==> config.mk <==
export PLATFORM = asap7
export DESIGN_NAME = if_id_stage_flat
export DESIGN_NICKNAME = d
export VERILOG_FILES = /design/src/rtl/if_id_stage_if.sv /design/src/rtl/if_id_stage.sv /design/src/flat_wrapper.sv
export SDC_FILE = /design/constraint.sdc
export NUM_CORES = 1
export LEC_CHECK = 0
export ABC_AREA = 0
export BUFFER_PORTS_ARGS = -buffer_cell BUFx2_ASAP7_75t_R
export CAP_MARGIN = 20
export CORE_ASPECT_RATIO = 1.2
export CORE_UTILIZATION = 50
export CORNER = BC
export DETAILED_ROUTE_END_ITERATION = 12
export PLACE_DENSITY = 0.75
export RECOVER_POWER = 50
export SYNTH_ARGS = -nofsm -noshare
export SYNTH_HDL_FRONTEND = slang
export SYNTH_SLANG_ARGS = --single-unit
==> constraint.sdc <==
# times in ps, capacitances in fF
create_clock -name CLK -period 280 [get_ports CLK]
set_input_delay 14 -clock CLK [delete_from_list [all_inputs] [get_ports CLK]]
set_output_delay 14 -clock CLK [all_outputs]
set_load 3 [all_outputs]
==> src/rtl/if_id_stage_if.sv <==
// Purpose : bundles the fetch-stage hazard controls, instruction-memory data
//           and the IF/ID register outputs into one port.
// Latency : pure wiring, no state.
// Backpressure: none here; the Stall/Flush lines carry all hold requests.
// Ports   : master = hazard unit / memory side (drives controls + InstrIn),
//           slave  = the fetch stage (drives PC, IF/ID register and status).
interface if_id_stage_if;
  logic        Stall;
  logic        Flush;
  logic        FwdPc;
  logic [31:0] BranchTarget;
  logic [31:0] InstrIn;
  logic [31:0] PcOut;
  logic [31:0] IfIdInstr;
  logic [31:0] IfIdPcPlus4;
  logic        IfIdValid;
  logic [1:0]  State;
  logic [15:0] StallCnt;
  logic [15:0] FlushCnt;
  logic        StallErr;

  modport master (
    output Stall, Flush, FwdPc, BranchTarget, InstrIn,
    input  PcOut, IfIdInstr, IfIdPcPlus4, IfIdValid, State,
           StallCnt, FlushCnt, StallErr
  );

  modport slave (
    input  Stall, Flush, FwdPc, BranchTarget, InstrIn,
    output PcOut, IfIdInstr, IfIdPcPlus4, IfIdValid, State,
           StallCnt, FlushCnt, StallErr
  );
endinterface

==> src/rtl/if_id_stage.sv <==
// Purpose : instruction fetch PC register plus IF/ID pipeline register with
//           stall/flush handling, event counters and a stall watchdog.
// Latency : InstrIn sampled on an edge is visible on IfIdInstr right after it.
// Backpressure: Stall holds PC and IF/ID; Flush/FwdPc override Stall and
//           squash IF/ID to a bubble.
// Ports   : CLK, RST (sync, active-high) plain; everything else via bus
//           (slave modport): controls/InstrIn in, PC/IF-ID/status out.
module if_id_stage #(
  parameter logic [31:0] RESET_PC  = 32'h0000_0000,
  parameter logic [31:0] NOP_INSTR = 32'h0000_0000,
  parameter int          MAX_STALL = 4
) (
  input  logic          CLK,
  input  logic          RST,
  if_id_stage_if.slave  bus
);

  localparam int RUN_W = (MAX_STALL < 2) ? 1 : $clog2(MAX_STALL + 1);
  localparam logic [RUN_W-1:0] RUN_MAX = RUN_W'(MAX_STALL);

  typedef enum logic [1:0] {
    RUN   = 2'b00,
    STALL = 2'b01,
    FLUSH = 2'b10
  } action_t;

  action_t          stateQ, stateD;
  logic [31:0]      pcQ, pcD;
  logic [31:0]      instrQ, instrD;
  logic [31:0]      pcPlus4Q, pcPlus4D;
  logic             validQ, validD;
  logic [15:0]      stallCntQ, stallCntD;
  logic [15:0]      flushCntQ, flushCntD;
  logic [RUN_W-1:0] stallRunQ, stallRunD;
  logic             stallErrQ, stallErrD;

  logic        effFlush;
  logic [31:0] pcInc;

  // A PC redirect always discards the instruction fetched down the old path.
  assign effFlush = bus.Flush | bus.FwdPc;
  assign pcInc    = pcQ + 32'd4;

  // State register: records the action taken on the last edge.
  always_ff @(posedge CLK) begin
    if (RST) stateQ <= RUN;
    else     stateQ <= stateD;
  end

  // Next-state: flush beats stall beats run.
  always_comb begin
    stateD = RUN;
    if (effFlush)       stateD = FLUSH;
    else if (bus.Stall) stateD = STALL;
  end

  // Datapath next values for the chosen action.
  always_comb begin
    pcD       = pcQ;
    instrD    = instrQ;
    pcPlus4D  = pcPlus4Q;
    validD    = validQ;
    stallCntD = stallCntQ;
    flushCntD = flushCntQ;
    stallRunD = stallRunQ;
    stallErrD = stallErrQ;
    case (stateD)
      RUN: begin
        pcD       = pcInc;
        instrD    = bus.InstrIn;
        pcPlus4D  = pcInc;
        validD    = 1'b1;
        stallRunD = '0;
      end
      STALL: begin
        if (stallCntQ != 16'hFFFF) stallCntD = stallCntQ + 16'd1;
        if (stallRunQ != RUN_MAX)  stallRunD = stallRunQ + RUN_W'(1);
        if (stallRunD == RUN_MAX)  stallErrD = 1'b1;
      end
      FLUSH: begin
        // Masking keeps the redirect word aligned.
        pcD       = bus.FwdPc ? (bus.BranchTarget & ~32'd3) : pcInc;
        instrD    = NOP_INSTR;
        pcPlus4D  = 32'd0;
        validD    = 1'b0;
        stallRunD = '0;
        if (flushCntQ != 16'hFFFF) flushCntD = flushCntQ + 16'd1;
      end
      default: ;
    endcase
  end

  always_ff @(posedge CLK) begin
    if (RST) begin
      pcQ       <= RESET_PC;
      instrQ    <= NOP_INSTR;
      pcPlus4Q  <= 32'd0;
      validQ    <= 1'b0;
      stallCntQ <= 16'd0;
      flushCntQ <= 16'd0;
      stallRunQ <= '0;
      stallErrQ <= 1'b0;
    end else begin
      pcQ       <= pcD;
      instrQ    <= instrD;
      pcPlus4Q  <= pcPlus4D;
      validQ    <= validD;
      stallCntQ <= stallCntD;
      flushCntQ <= flushCntD;
      stallRunQ <= stallRunD;
      stallErrQ <= stallErrD;
    end
  end

  assign bus.PcOut       = pcQ;
  assign bus.IfIdInstr   = instrQ;
  assign bus.IfIdPcPlus4 = pcPlus4Q;
  assign bus.IfIdValid   = validQ;
  assign bus.State       = stateQ;
  assign bus.StallCnt    = stallCntQ;
  assign bus.FlushCnt    = flushCntQ;
  assign bus.StallErr    = stallErrQ;

endmodule

==> src/flat_wrapper.sv <==
// flat-port wrapper written by rule: the top's interface ports become plain ports
module if_id_stage_flat 
#(
  parameter logic [31:0] RESET_PC  = 32'h0000_0000,
  parameter logic [31:0] NOP_INSTR = 32'h0000_0000,
  parameter int          MAX_STALL = 4
)
  (CLK, RST, bus_Stall, bus_Flush, bus_FwdPc, bus_BranchTarget, bus_InstrIn, bus_PcOut, bus_IfIdInstr, bus_IfIdPcPlus4, bus_IfIdValid, bus_State, bus_StallCnt, bus_FlushCnt, bus_StallErr);
  if_id_stage_if bus_i ();
  input  logic CLK;
  input  logic RST;
  input wire logic [$bits(bus_i.Stall)-1:0] bus_Stall;
  input wire logic [$bits(bus_i.Flush)-1:0] bus_Flush;
  input wire logic [$bits(bus_i.FwdPc)-1:0] bus_FwdPc;
  input wire logic [$bits(bus_i.BranchTarget)-1:0] bus_BranchTarget;
  input wire logic [$bits(bus_i.InstrIn)-1:0] bus_InstrIn;
  output wire logic [$bits(bus_i.PcOut)-1:0] bus_PcOut;
  output wire logic [$bits(bus_i.IfIdInstr)-1:0] bus_IfIdInstr;
  output wire logic [$bits(bus_i.IfIdPcPlus4)-1:0] bus_IfIdPcPlus4;
  output wire logic [$bits(bus_i.IfIdValid)-1:0] bus_IfIdValid;
  output wire logic [$bits(bus_i.State)-1:0] bus_State;
  output wire logic [$bits(bus_i.StallCnt)-1:0] bus_StallCnt;
  output wire logic [$bits(bus_i.FlushCnt)-1:0] bus_FlushCnt;
  output wire logic [$bits(bus_i.StallErr)-1:0] bus_StallErr;
  assign bus_i.Stall = bus_Stall;
  assign bus_i.Flush = bus_Flush;
  assign bus_i.FwdPc = bus_FwdPc;
  assign bus_i.BranchTarget = bus_BranchTarget;
  assign bus_i.InstrIn = bus_InstrIn;
  assign bus_PcOut = bus_i.PcOut;
  assign bus_IfIdInstr = bus_i.IfIdInstr;
  assign bus_IfIdPcPlus4 = bus_i.IfIdPcPlus4;
  assign bus_IfIdValid = bus_i.IfIdValid;
  assign bus_State = bus_i.State;
  assign bus_StallCnt = bus_i.StallCnt;
  assign bus_FlushCnt = bus_i.FlushCnt;
  assign bus_StallErr = bus_i.StallErr;
  if_id_stage #(.RESET_PC(RESET_PC), .NOP_INSTR(NOP_INSTR), .MAX_STALL(MAX_STALL)) u_core (.CLK(CLK), .RST(RST), .bus(bus_i));
endmodule
; ---- After elaboration in Yosys (flattened, before gate mapping)
; Cells that the tools add are included.
[word_totals]
romBits = 0
latchBits = 0
mem_count = 0
register_bits = 135
mem_bits_rw = 0
[classes]
n_lt_le_gt_ge = 0
n_mux = 10
n_addsub = 4
n_eq_ne = 6
n_shift = 0
n_bitwise = 1
multipliers = 0
reduce_logical = 7
n_div = 0
[op_table]
columns = operator, count
row1 = $pmux W32 S2, 3
row2 = $add A16 B1 Y16 const B, 2
row3 = $add A32 B3 Y32 const B, 1
row4 = $mux W32, 1
row5 = $ne A16 B16 Y1 const B, 2
row6 = $mux W3, 2
row7 = $pmux W3 S2, 1
row8 = $reduce_and A2 Y1, 3
row9 = $reduce_bool A2 Y1, 2
row10 = $add A3 B1 Y3 const B, 1
row11 = $eq A3 B3 Y1 const B, 1
row12 = $ne A3 B3 Y1 const B, 1
row13 = $eq A2 B1 Y1 const B, 1
row14 = $eq A2 B2 Y1 const B, 1
row15 = $logic_not A2 Y1, 1
row16 = $mux W2, 1
row17 = $pmux W1 S2, 1
row18 = $reduce_or A2 Y1, 1
row19 = $mux W1, 1
row20 = $or A1 B1 Y1, 1

; ---- Logic depth before layout (Yosys ltp)
; Gate-level depths: netlist of run 1.
[depth]
ltp_word = 6
mapped_depth = 8
ltp_nobuf = 5

; ---- Least setup slack after synthesis of run 1
; No wires, ideal clock.
[synth_path]
path_kind = register to register
startpoint = register u_core.pcQ[3] (netlist: u_core.bus.PcOut[3])
endpoint = register u_core.pcPlus4Q[31] (netlist: u_core.bus.IfIdPcPlus4[31])
slack_ps = 55.1
arrival_time_ps = 215.6
period_less_slack_ps = 224.9
required_time_ps = 270.7
stages_incl_launch_ff = 8
cell_sequence = DFFHQNx1 OR5x1 BUFx6f OR3x1 BUFx6f OR4x2 OR3x1 AO32x1
[synth_via]
elab_chain_cells = 2
[synth_rtl]
columns = item, line_no
row1 = from (decl), if_id_stage.sv:28  ; logic [31:0] pcQ, pcD;
row2 = from (signal assigned), if_id_stage.sv:104  ; pcQ <= pcD;
row3 = $add A32 B3 Y32, if_id_stage.sv:42  ; assign pcInc = pcQ + 32'd4;
row4 = $pmux W32 S2, if_id_stage.sv:67  ; case (stateD)
row5 = to (signal assigned), if_id_stage.sv:106  ; pcPlus4Q <= pcPlus4D;
row6 = to (decl), if_id_stage.sv:30  ; logic [31:0] pcPlus4Q, pcPlus4D;
; No other way between the ends.
; A chain may end at the register's enable or synchronous reset.

; ---- Worst setup path in the final report of run 1
[layout_path]
startpoint = register u_core.pcQ[4] (netlist: u_core.bus.PcOut[4])
endpoint = register u_core.pcPlus4Q[31] (netlist: u_core.bus.IfIdPcPlus4[31])
; The elaborated chain is that of the path after synthesis.

==> impl_metrics.py, run 1 <==
metrics = {
    "place": {
        "numPortBuffers": 194,
        "place_worst_setup_slack_ps": 35.12,
        "gp_congestion": 0.5701,
        "dp.final_hpwl_mm": 1.575,
    },
    "yosys": {
        "syn_avg_cell_area_um2": 0.1270,
        "synth_top_cells_by_area": "DFFHQNx1_ASAP7_75t_R (42%), AO32x1_ASAP7_75t_R (7.1%), INVx1_ASAP7_75t_R (6.8%), OR3x1_ASAP7_75t_R (4.4%), XNOR2x2_ASAP7_75t_R (4.1%)",
        "postSynth.asyncResetShare_pct": 0,
        "yosys_warnings": 1,
        "postSynthCellCount": 712,
        "synth_cell_types": 34,
        "yosys.cell_count.top_type": "INVx1_ASAP7_75t_R",
        "synth_common_cells": "INVx1_ASAP7_75t_R (140), DFFHQNx1_ASAP7_75t_R (131), AO32x1_ASAP7_75t_R (55), OR3x1_ASAP7_75t_R (45), BUFx2_ASAP7_75t_R (43)",
        "synth-main-ff-cell": "DFFHQNx1_ASAP7_75t_R",
        "synth-seq-area-share_pct": 42.24,
        "synth_top_cell_by_area": "DFFHQNx1_ASAP7_75t_R",
        "total_standard_cell_area_after_synthesis_um2": 90.43,
        "area_share_of_the_largest_cell_type_after_synthesis_pct": 42.24,
        "ff_latch_count_synth": 131,
    },
    "critical_path": {
        "arrival_ps": 300,
        "cp_common_cell": "OR3x1_ASAP7_75t_R",
        "timing.critical_path.to_type": "flip-flop",
        "cp_num_buf_inv": 0,
        "cpLargestDelayFamily": "simple AND/OR/NAND/NOR gates",
        "cp.required_ps": 338,
        "criticalPathCategory": "reg -> reg",
        "cpMaxStageDelayCell": "OR5x1_ASAP7_75t_R",
        "timing.critical_path.cells": "OR5x1, OR3x1, OR4x2, OR3x1, AO32x1",
        "critPathMaxStageDelay_ps": 59,
        "worstSetupPathDepth": 5,
        "setup.worst_path.start_class": "flip-flop",
        "worst-r2r-cell-count": 5,
        "critical_path.max_fanout": 10,
    },
    "detailed_routing": {
        "remaining_drc_errors": 0,
        "routed_length_per_instance_um": 2.066,
        "via_count": 8380,
        "drt_iter0_markers": 180,
        "detail_route.wirelength_mm": 2.512,
        "detail_route.first_pass.iterations": 4,
        "route.detailed.vias_per_inst": 6.891,
        "route.antenna.remaining_nets": 0,
    },
    "sta": {
        "hold_viol": 0,
        "totalNegativeSetupSlack_ps": 0,
        "max_clock_freq_ghz": 4.129,
        "period_needed_ps": 242.2,
        "timing_worst_slew_pin_value_ps": 134.3,
        "worst_clock_skew_ps": 4.181,
        "setup_violations": 0,
        "drv_slew": 0,
        "final.setup.worst_slack_ps": 37.83,
        "slew_headroom_pct": 58.02,
        "unrepaired_setup_endpoints_after_global_routing": "false",
        "hold_slack_ps": 1.115,
        "final.period_utilization_pct": 86.49,
    },
    "clock_network": {
        "clk_sinks": 131,
        "clk_root_buffer_cell": "BUFx4_ASAP7_75t_R",
        "tritoncts": "done",
        "number_of_hold_buffers_added_after_cts": 200,
        "cts.reportedPaths.clkPinSlew_ps": 11,
        "resized_gates_after_cts": 0,
        "cts_buffers": 17,
        "postCtsSetupBuffers": 0,
        "htree_num_levels": 4,
        "clk_buf_depth": 2,
        "worst_skew_pair.late_latency_ps": 63,
    },
    "power_and_ir_drop": {
        "power.internal_mw": 1.589,
        "ir_drop_mv": 5.592,
        "netSwitchingPower_mw": 0.4502,
        "p_sw_share_pct": 22.07,
        "p_seq_share_pct": 36.8,
        "clockPowerShare_pct": 51.5,
        "power.static_leakage_nw": 79.84,
        "power.density_nw_per_um2": 16030,
        "power.combinational.fraction_pct": 11.7,
    },
    "final_layout": {
        "synth_to_final_area_change_pct": 40.70,
        "fillCellCount": 892,
        "insertedDiodeCount": 0,
        "share_of_final_layout_standard_cells_stronger_than_drive_strength_1_pct": 49.46,
        "finalNetCount": 1164,
    },
    "outcome": {
        "run_status": "complete, no violations",
    },
    "job": {
        "maxCapViolCount": 0,
    },
    "global_routing": {
        "grt_first_pass_wirelength_mm": 3.882,
        "grt-ovfl-total": 0,
        "first_global_vias": 7897,
        "globalRouteTotalUtil_pct": 12.67,
        "grt_max_degree": 54,
    },
    "hold_path": {
        "timing.hold.worst.class": "in -> reg",
        "min_delay_path_depth": 5,
    },
    "floorplan": {
        "core-area_um2": 177.9,
        "fp.dieArea_um2": 238.9,
        "num_io_pins": 201,
        "dieWidth_um": 14.28,
        "dieHeight_um": 16.73,
        "fp-row-count": 54,
        "initial_utilization_pct": 50.82,
    },
}
-- power by group through the flow --
stage                     Sequential [mW]  Combinational (mW)  Clock (mW)
after global routing                0.751               0.249        1.07
after CTS                           0.750               0.236        1.05
final                               0.750               0.240        1.05
after global placement              0.771               0.180           0
after floorplan                     0.768               0.130           0
after detailed placement            0.771               0.180           0
-- worst min-delay path, delay by kind of cell --
kind	cells	cell delay (ps)
AO/OA/AOI/OAI	1	6
buffers and inverters	3	38
AND/OR/NAND/NOR	1	15
-- registers in the layout, summed over array words and instances (netlist names) --
| name | flops |
|---|---|
| u_core.bus.StallErr | 1 |
| u_core.stallRunQ | 3 |
| u_core.bus.IfIdInstr | 32 |
| u_core.bus.IfIdPcPlus4 | 30 |
| u_core.bus.PcOut | 30 |
| u_core.bus.StallCnt | 16 |
| u_core.bus.FlushCnt | 16 |
| u_core.bus.State | 2 |
| u_core.bus.IfIdValid | 1 |
-- cell type report --
class / instances / area (µm²) / area share [%]
tap: 108 / 3.149 / 2.475
clock buffer: 29 / 7.130 / 5.604
tie: 4 / 0.1750 / 0.1375
inverter: 140 / 6.124 / 4.813
multi-input combinational: 392 / 42.25 / 33.21
timing repair buffer: 409 / 29.93 / 23.53
clock inverter: 3 / 0.2624 / 0.2063
sequential: 131 / 38.20 / 30.03
-- metal layers --
| metal | vias up | track usage, % | part of all wire (%) | wire length (µm) |
|---|---|---|---|---|
| M6 | 2 | 0 | 0 | 0 |
| M7 | - | 0 | 0.12 | 3 |
| M5 | 6 | 5.641 | 6.8 | 172 |
| M3 | 639 | 26.91 | 50 | 1255 |
| M1 | 3217 | - | - | - |
| M4 | 189 | 3.921 | 10 | 250 |
| M2 | 4327 | 25.29 | 33 | 831 |
-- cells by family after synthesis --
group                     count (synthesis)  share of synthesized area, %
DFF                                     131                         42.24
AOI/OAI and AO/OA                       177                         22.98
other                                     1                       0.04837
xor gates and xnor gates                 26                         4.628
buffers and inverters                   188                         10.98
and+or+nand+nor                         189                         19.12
-- placed cells by master (no fill, tap or decap), drive strengths merged, types with 23 or more instances in the layout --
cell	instances
BUF	438
INV	143
DFFHQN	131
AO32	55
OR3	45
OA211	29
AO21	27
NAND2	25
XNOR2	24
OR4	23
-- path summary, 6_finish.rpt --
check             slack [ps]                        from                    endpoint
hold / removal             1                   bus_Flush        u_core.bus.IfIdValid
setup reg to reg          38         u_core.bus.PcOut[4]  u_core.bus.IfIdPcPlus4[31]
hold reg to reg           36  u_core.bus.IfIdPcPlus4[17]  u_core.bus.IfIdPcPlus4[17]
setup / recovery          38         u_core.bus.PcOut[4]  u_core.bus.IfIdPcPlus4[31]
-- metrics by stage --
step | instance area, µm² | power [mW] | utilization, % | instances
after floorplan | 90.56 | 0.8979 | - | 715
after global placement | 105.2 | 0.9508 | 59.12 | 982
after detailed placement | 105.2 | 0.9516 | 59.12 | 982
after CTS | 127.2 | 2.039 | 71.47 | 1214
after global routing | 127.2 | 2.074 | 71.50 | 1216
final | 127.2 | 2.040 | 71.50 | 1216
No activity file was read; power rests on OpenSTA's default activity.
==> run 2: changes to the inputs <==
--- a/config.mk
+++ b/config.mk
@@ -12,6 +12,8 @@
 export CORE_UTILIZATION = 50
 export CORNER = BC
 export DETAILED_ROUTE_END_ITERATION = 12
+export HOLD_SLACK_MARGIN = 6.0
+export MAX_ROUTING_LAYER = M5
 export PLACE_DENSITY = 0.75
 export RECOVER_POWER = 50
 export SYNTH_ARGS = -nofsm -noshare
==> impl_metrics.py, run 2 (synthesis results as in run 1) <==
metrics = {
    "outcome": {
        "run_status": "complete, no violations",
    },
    "clock_network": {
        "clk_sinks": 131,
        "cts_buffers": 17,
        "cts.reportedPaths.clkPinSlew_ps": 13,
        "clk_root_buffer_cell": "BUFx4_ASAP7_75t_R",
        "htree_num_levels": 4,
        "worst_skew_pair.late_latency_ps": 63,
        "resized_gates_after_cts": 0,
        "tritoncts": "done",
        "clk_buf_depth": 2,
    },
    "floorplan": {
        "fp.dieArea_um2": 238.9,
        "dieWidth_um": 14.28,
        "core-area_um2": 177.9,
        "fp-row-count": 54,
        "num_io_pins": 201,
        "initial_utilization_pct": 50.82,
        "dieHeight_um": 16.73,
    },
    "critical_path": {
        "timing.critical_path.to_type": "flip-flop",
        "cp_num_buf_inv": 1,
        "cpLargestDelayFamily": "simple AND/OR/NAND/NOR gates",
        "worstReg2RegEnd": "u_core.bus.PcOut[20]",
        "critPathMaxStageDelay_ps": 59,
        "worst-r2r-cell-count": 6,
        "worst-r2r-setup-slack_ps": 35,
        "cp.required_ps": 332,
        "worst_r2r_startpoint": "u_core.bus.PcOut[5]",
        "critical_path.max_fanout": 10,
        "cpMaxStageDelayCell": "OR5x1_ASAP7_75t_R",
        "arrival_ps": 297,
        "criticalPathCategory": "reg -> reg",
        "timing.critical_path.cells": "OR5x1, OR4x1, NOR2x1, AO22x1, BUFx2, AO32x1",
        "setup.worst_path.start_class": "flip-flop",
    },
    "power_and_ir_drop": {
        "p_sw_share_pct": 24.37,
        "power.static_leakage_nw": 80.42,
        "ir_drop_mv": 6.193,
        "clockPowerShare_pct": 50.1,
        "power.internal_mw": 1.508,
        "power.density_nw_per_um2": 15460,
        "netSwitchingPower_mw": 0.4860,
        "power.combinational.fraction_pct": 12.3,
        "p_seq_share_pct": 37.6,
    },
    "hold_path": {
        "hold_path_startpoint": "bus_BranchTarget[19]",
        "min_delay_worst_endpoint": "u_core.bus.PcOut[19]",
        "min_delay_path_depth": 5,
        "timing.hold.worst.class": "in -> reg",
    },
    "detailed_routing": {
        "via_count": 8391,
        "remaining_drc_errors": 0,
        "route.detailed.vias_per_inst": 6.805,
        "detail_route.first_pass.iterations": 4,
        "route.antenna.remaining_nets": 0,
        "detail_route.wirelength_mm": 2.523,
        "drt_iter0_markers": 200,
        "routed_length_per_instance_um": 2.046,
    },
    "global_routing": {
        "grt_first_pass_wirelength_mm": 3.870,
        "grt_max_degree": 48,
        "grt.busiest_layer": "M3",
        "grt-ovfl-total": 0,
        "grt_use_m2_pct": 25.20,
        "grt.m4_usage_pct": 3.758,
        "grtUsagem3_pct": 26.99,
        "globalRouteTotalUtil_pct": 16.34,
        "first_global_vias": 8007,
    },
    "sta": {
        "unrepaired_setup_endpoints_after_global_routing": "false",
        "final.period_utilization_pct": 87.47,
        "period_needed_ps": 244.9,
        "final.setup.worst_slack_ps": 35.10,
        "totalNegativeSetupSlack_ps": 0,
        "max_clock_freq_ghz": 4.083,
        "worst_clock_skew_ps": 4.387,
        "slew_headroom_pct": 40.55,
        "timing_worst_slew_pin_value_ps": 190.2,
        "setup_violations": 0,
        "hold_viol": 0,
        "drv_slew": 0,
    },
    "final_layout": {
        "layout.cells.most_common": "BUFx2_ASAP7_75t_R",
        "flip_flop_count_of_the_largest_register_all_copies_and_words_added": 32,
        "share_of_final_layout_standard_cells_stronger_than_drive_strength_1_pct": 50.22,
        "insertedDiodeCount": 0,
        "finalNetCount": 1181,
        "fillCellCount": 853,
        "final_cell_mix": "BUFx2_ASAP7_75t_R (419), INVx1_ASAP7_75t_R (140), DFFHQNx1_ASAP7_75t_R (131)",
        "synth_to_final_area_change_pct": 42.65,
    },
    "place": {
        "gp_congestion": 0.6153,
        "place_worst_setup_slack_ps": 34.33,
        "dp.final_hpwl_mm": 1.585,
        "numPortBuffers": 194,
    },
    "job": {
        "maxCapViolCount": 0,
    },
}
[run 2: changes by cell type in the layout (fill, tap and decap cells not counted), sizes merged]
cell     previous run  this run
CKINVDC             0         4
INV               143       145
BUF               438       449
[run 2: worst register-to-register path, stage by stage (launching register included)]
cell and delay, ps:
DFFHQNx1_ASAP7_75t_R 45, OR5x1_ASAP7_75t_R 60, OR4x1_ASAP7_75t_R 54, NOR2x1_ASAP7_75t_R 27
AO22x1_ASAP7_75t_R 21, BUFx2_ASAP7_75t_R 13, AO32x1_ASAP7_75t_R 17
[run 2: power by group through the flow]
stage | clock, mW | combinational (mW) | sequential, mW
4_1_cts | 1.00 | 0.237 | 0.750
3_3_place_gp | 0 | 0.179 | 0.771
5_1_grt | 1.02 | 0.255 | 0.750
3_5_place_dp | 0 | 0.180 | 0.771
2_1_floorplan | 0 | 0.130 | 0.768
6_report | 0.999 | 0.246 | 0.750
[run 2: layout make-up]
| class | count | area [µm²] | area share [%] |
|---|---|---|---|
| multi-input combinational | 392 | 42.25 | 32.76 |
| sequential | 131 | 38.20 | 29.61 |
| timing repair buffer | 426 | 31.27 | 24.25 |
| inverter | 140 | 6.124 | 4.747 |
| clock buffer | 23 | 5.992 | 4.646 |
| tap | 108 | 3.149 | 2.442 |
| clock inverter | 9 | 1.823 | 1.413 |
| tie | 4 | 0.1750 | 0.1356 |
[run 2: timing repair]
action / 4_1_cts / 5_1_grt
hold endpoints to repair: 78 / 18
hold buffers: 203 / 18
setup buffers: 0 / 0
[run 2: how the worst max path moves through the flow]
stage | start | to | cells past startpoint
2_1_floorplan | u_core.bus.PcOut[3] | u_core.bus.IfIdPcPlus4[31] | 7
3_3_place_gp | u_core.bus.PcOut[5] | u_core.bus.IfIdPcPlus4[31] | 5
3_5_place_dp | u_core.bus.PcOut[5] | u_core.bus.IfIdPcPlus4[31] | 5
4_1_cts | u_core.bus.PcOut[5] | u_core.bus.PcOut[20] | 6
5_1_grt | u_core.bus.PcOut[5] | u_core.bus.PcOut[20] | 6
6_report | u_core.bus.PcOut[5] | u_core.bus.PcOut[20] | 6
[run 2: metrics by stage]
step                      power [mW]  std cells  hold WS, ps  instance area (µm²)  utilization (%)
final                          1.994       1233        8.774                129.0            72.49
after global routing           2.030       1233        6.648                129.0            72.49
after CTS                      1.988       1215       -1.396                127.8            71.80
after detailed placement      0.9508        980        28.50                105.1            59.09
after global placement        0.9501        980        28.29                105.1            59.09
after floorplan               0.8979        715        15.01                90.56                -
[run 2: metal layers]
metal	vias to the layer above	wire length (µm)
M1	3250	-
M2	4322	830
M3	642	1285
M4	177	251
M5	0	155
M6	0	0
M7	-	0
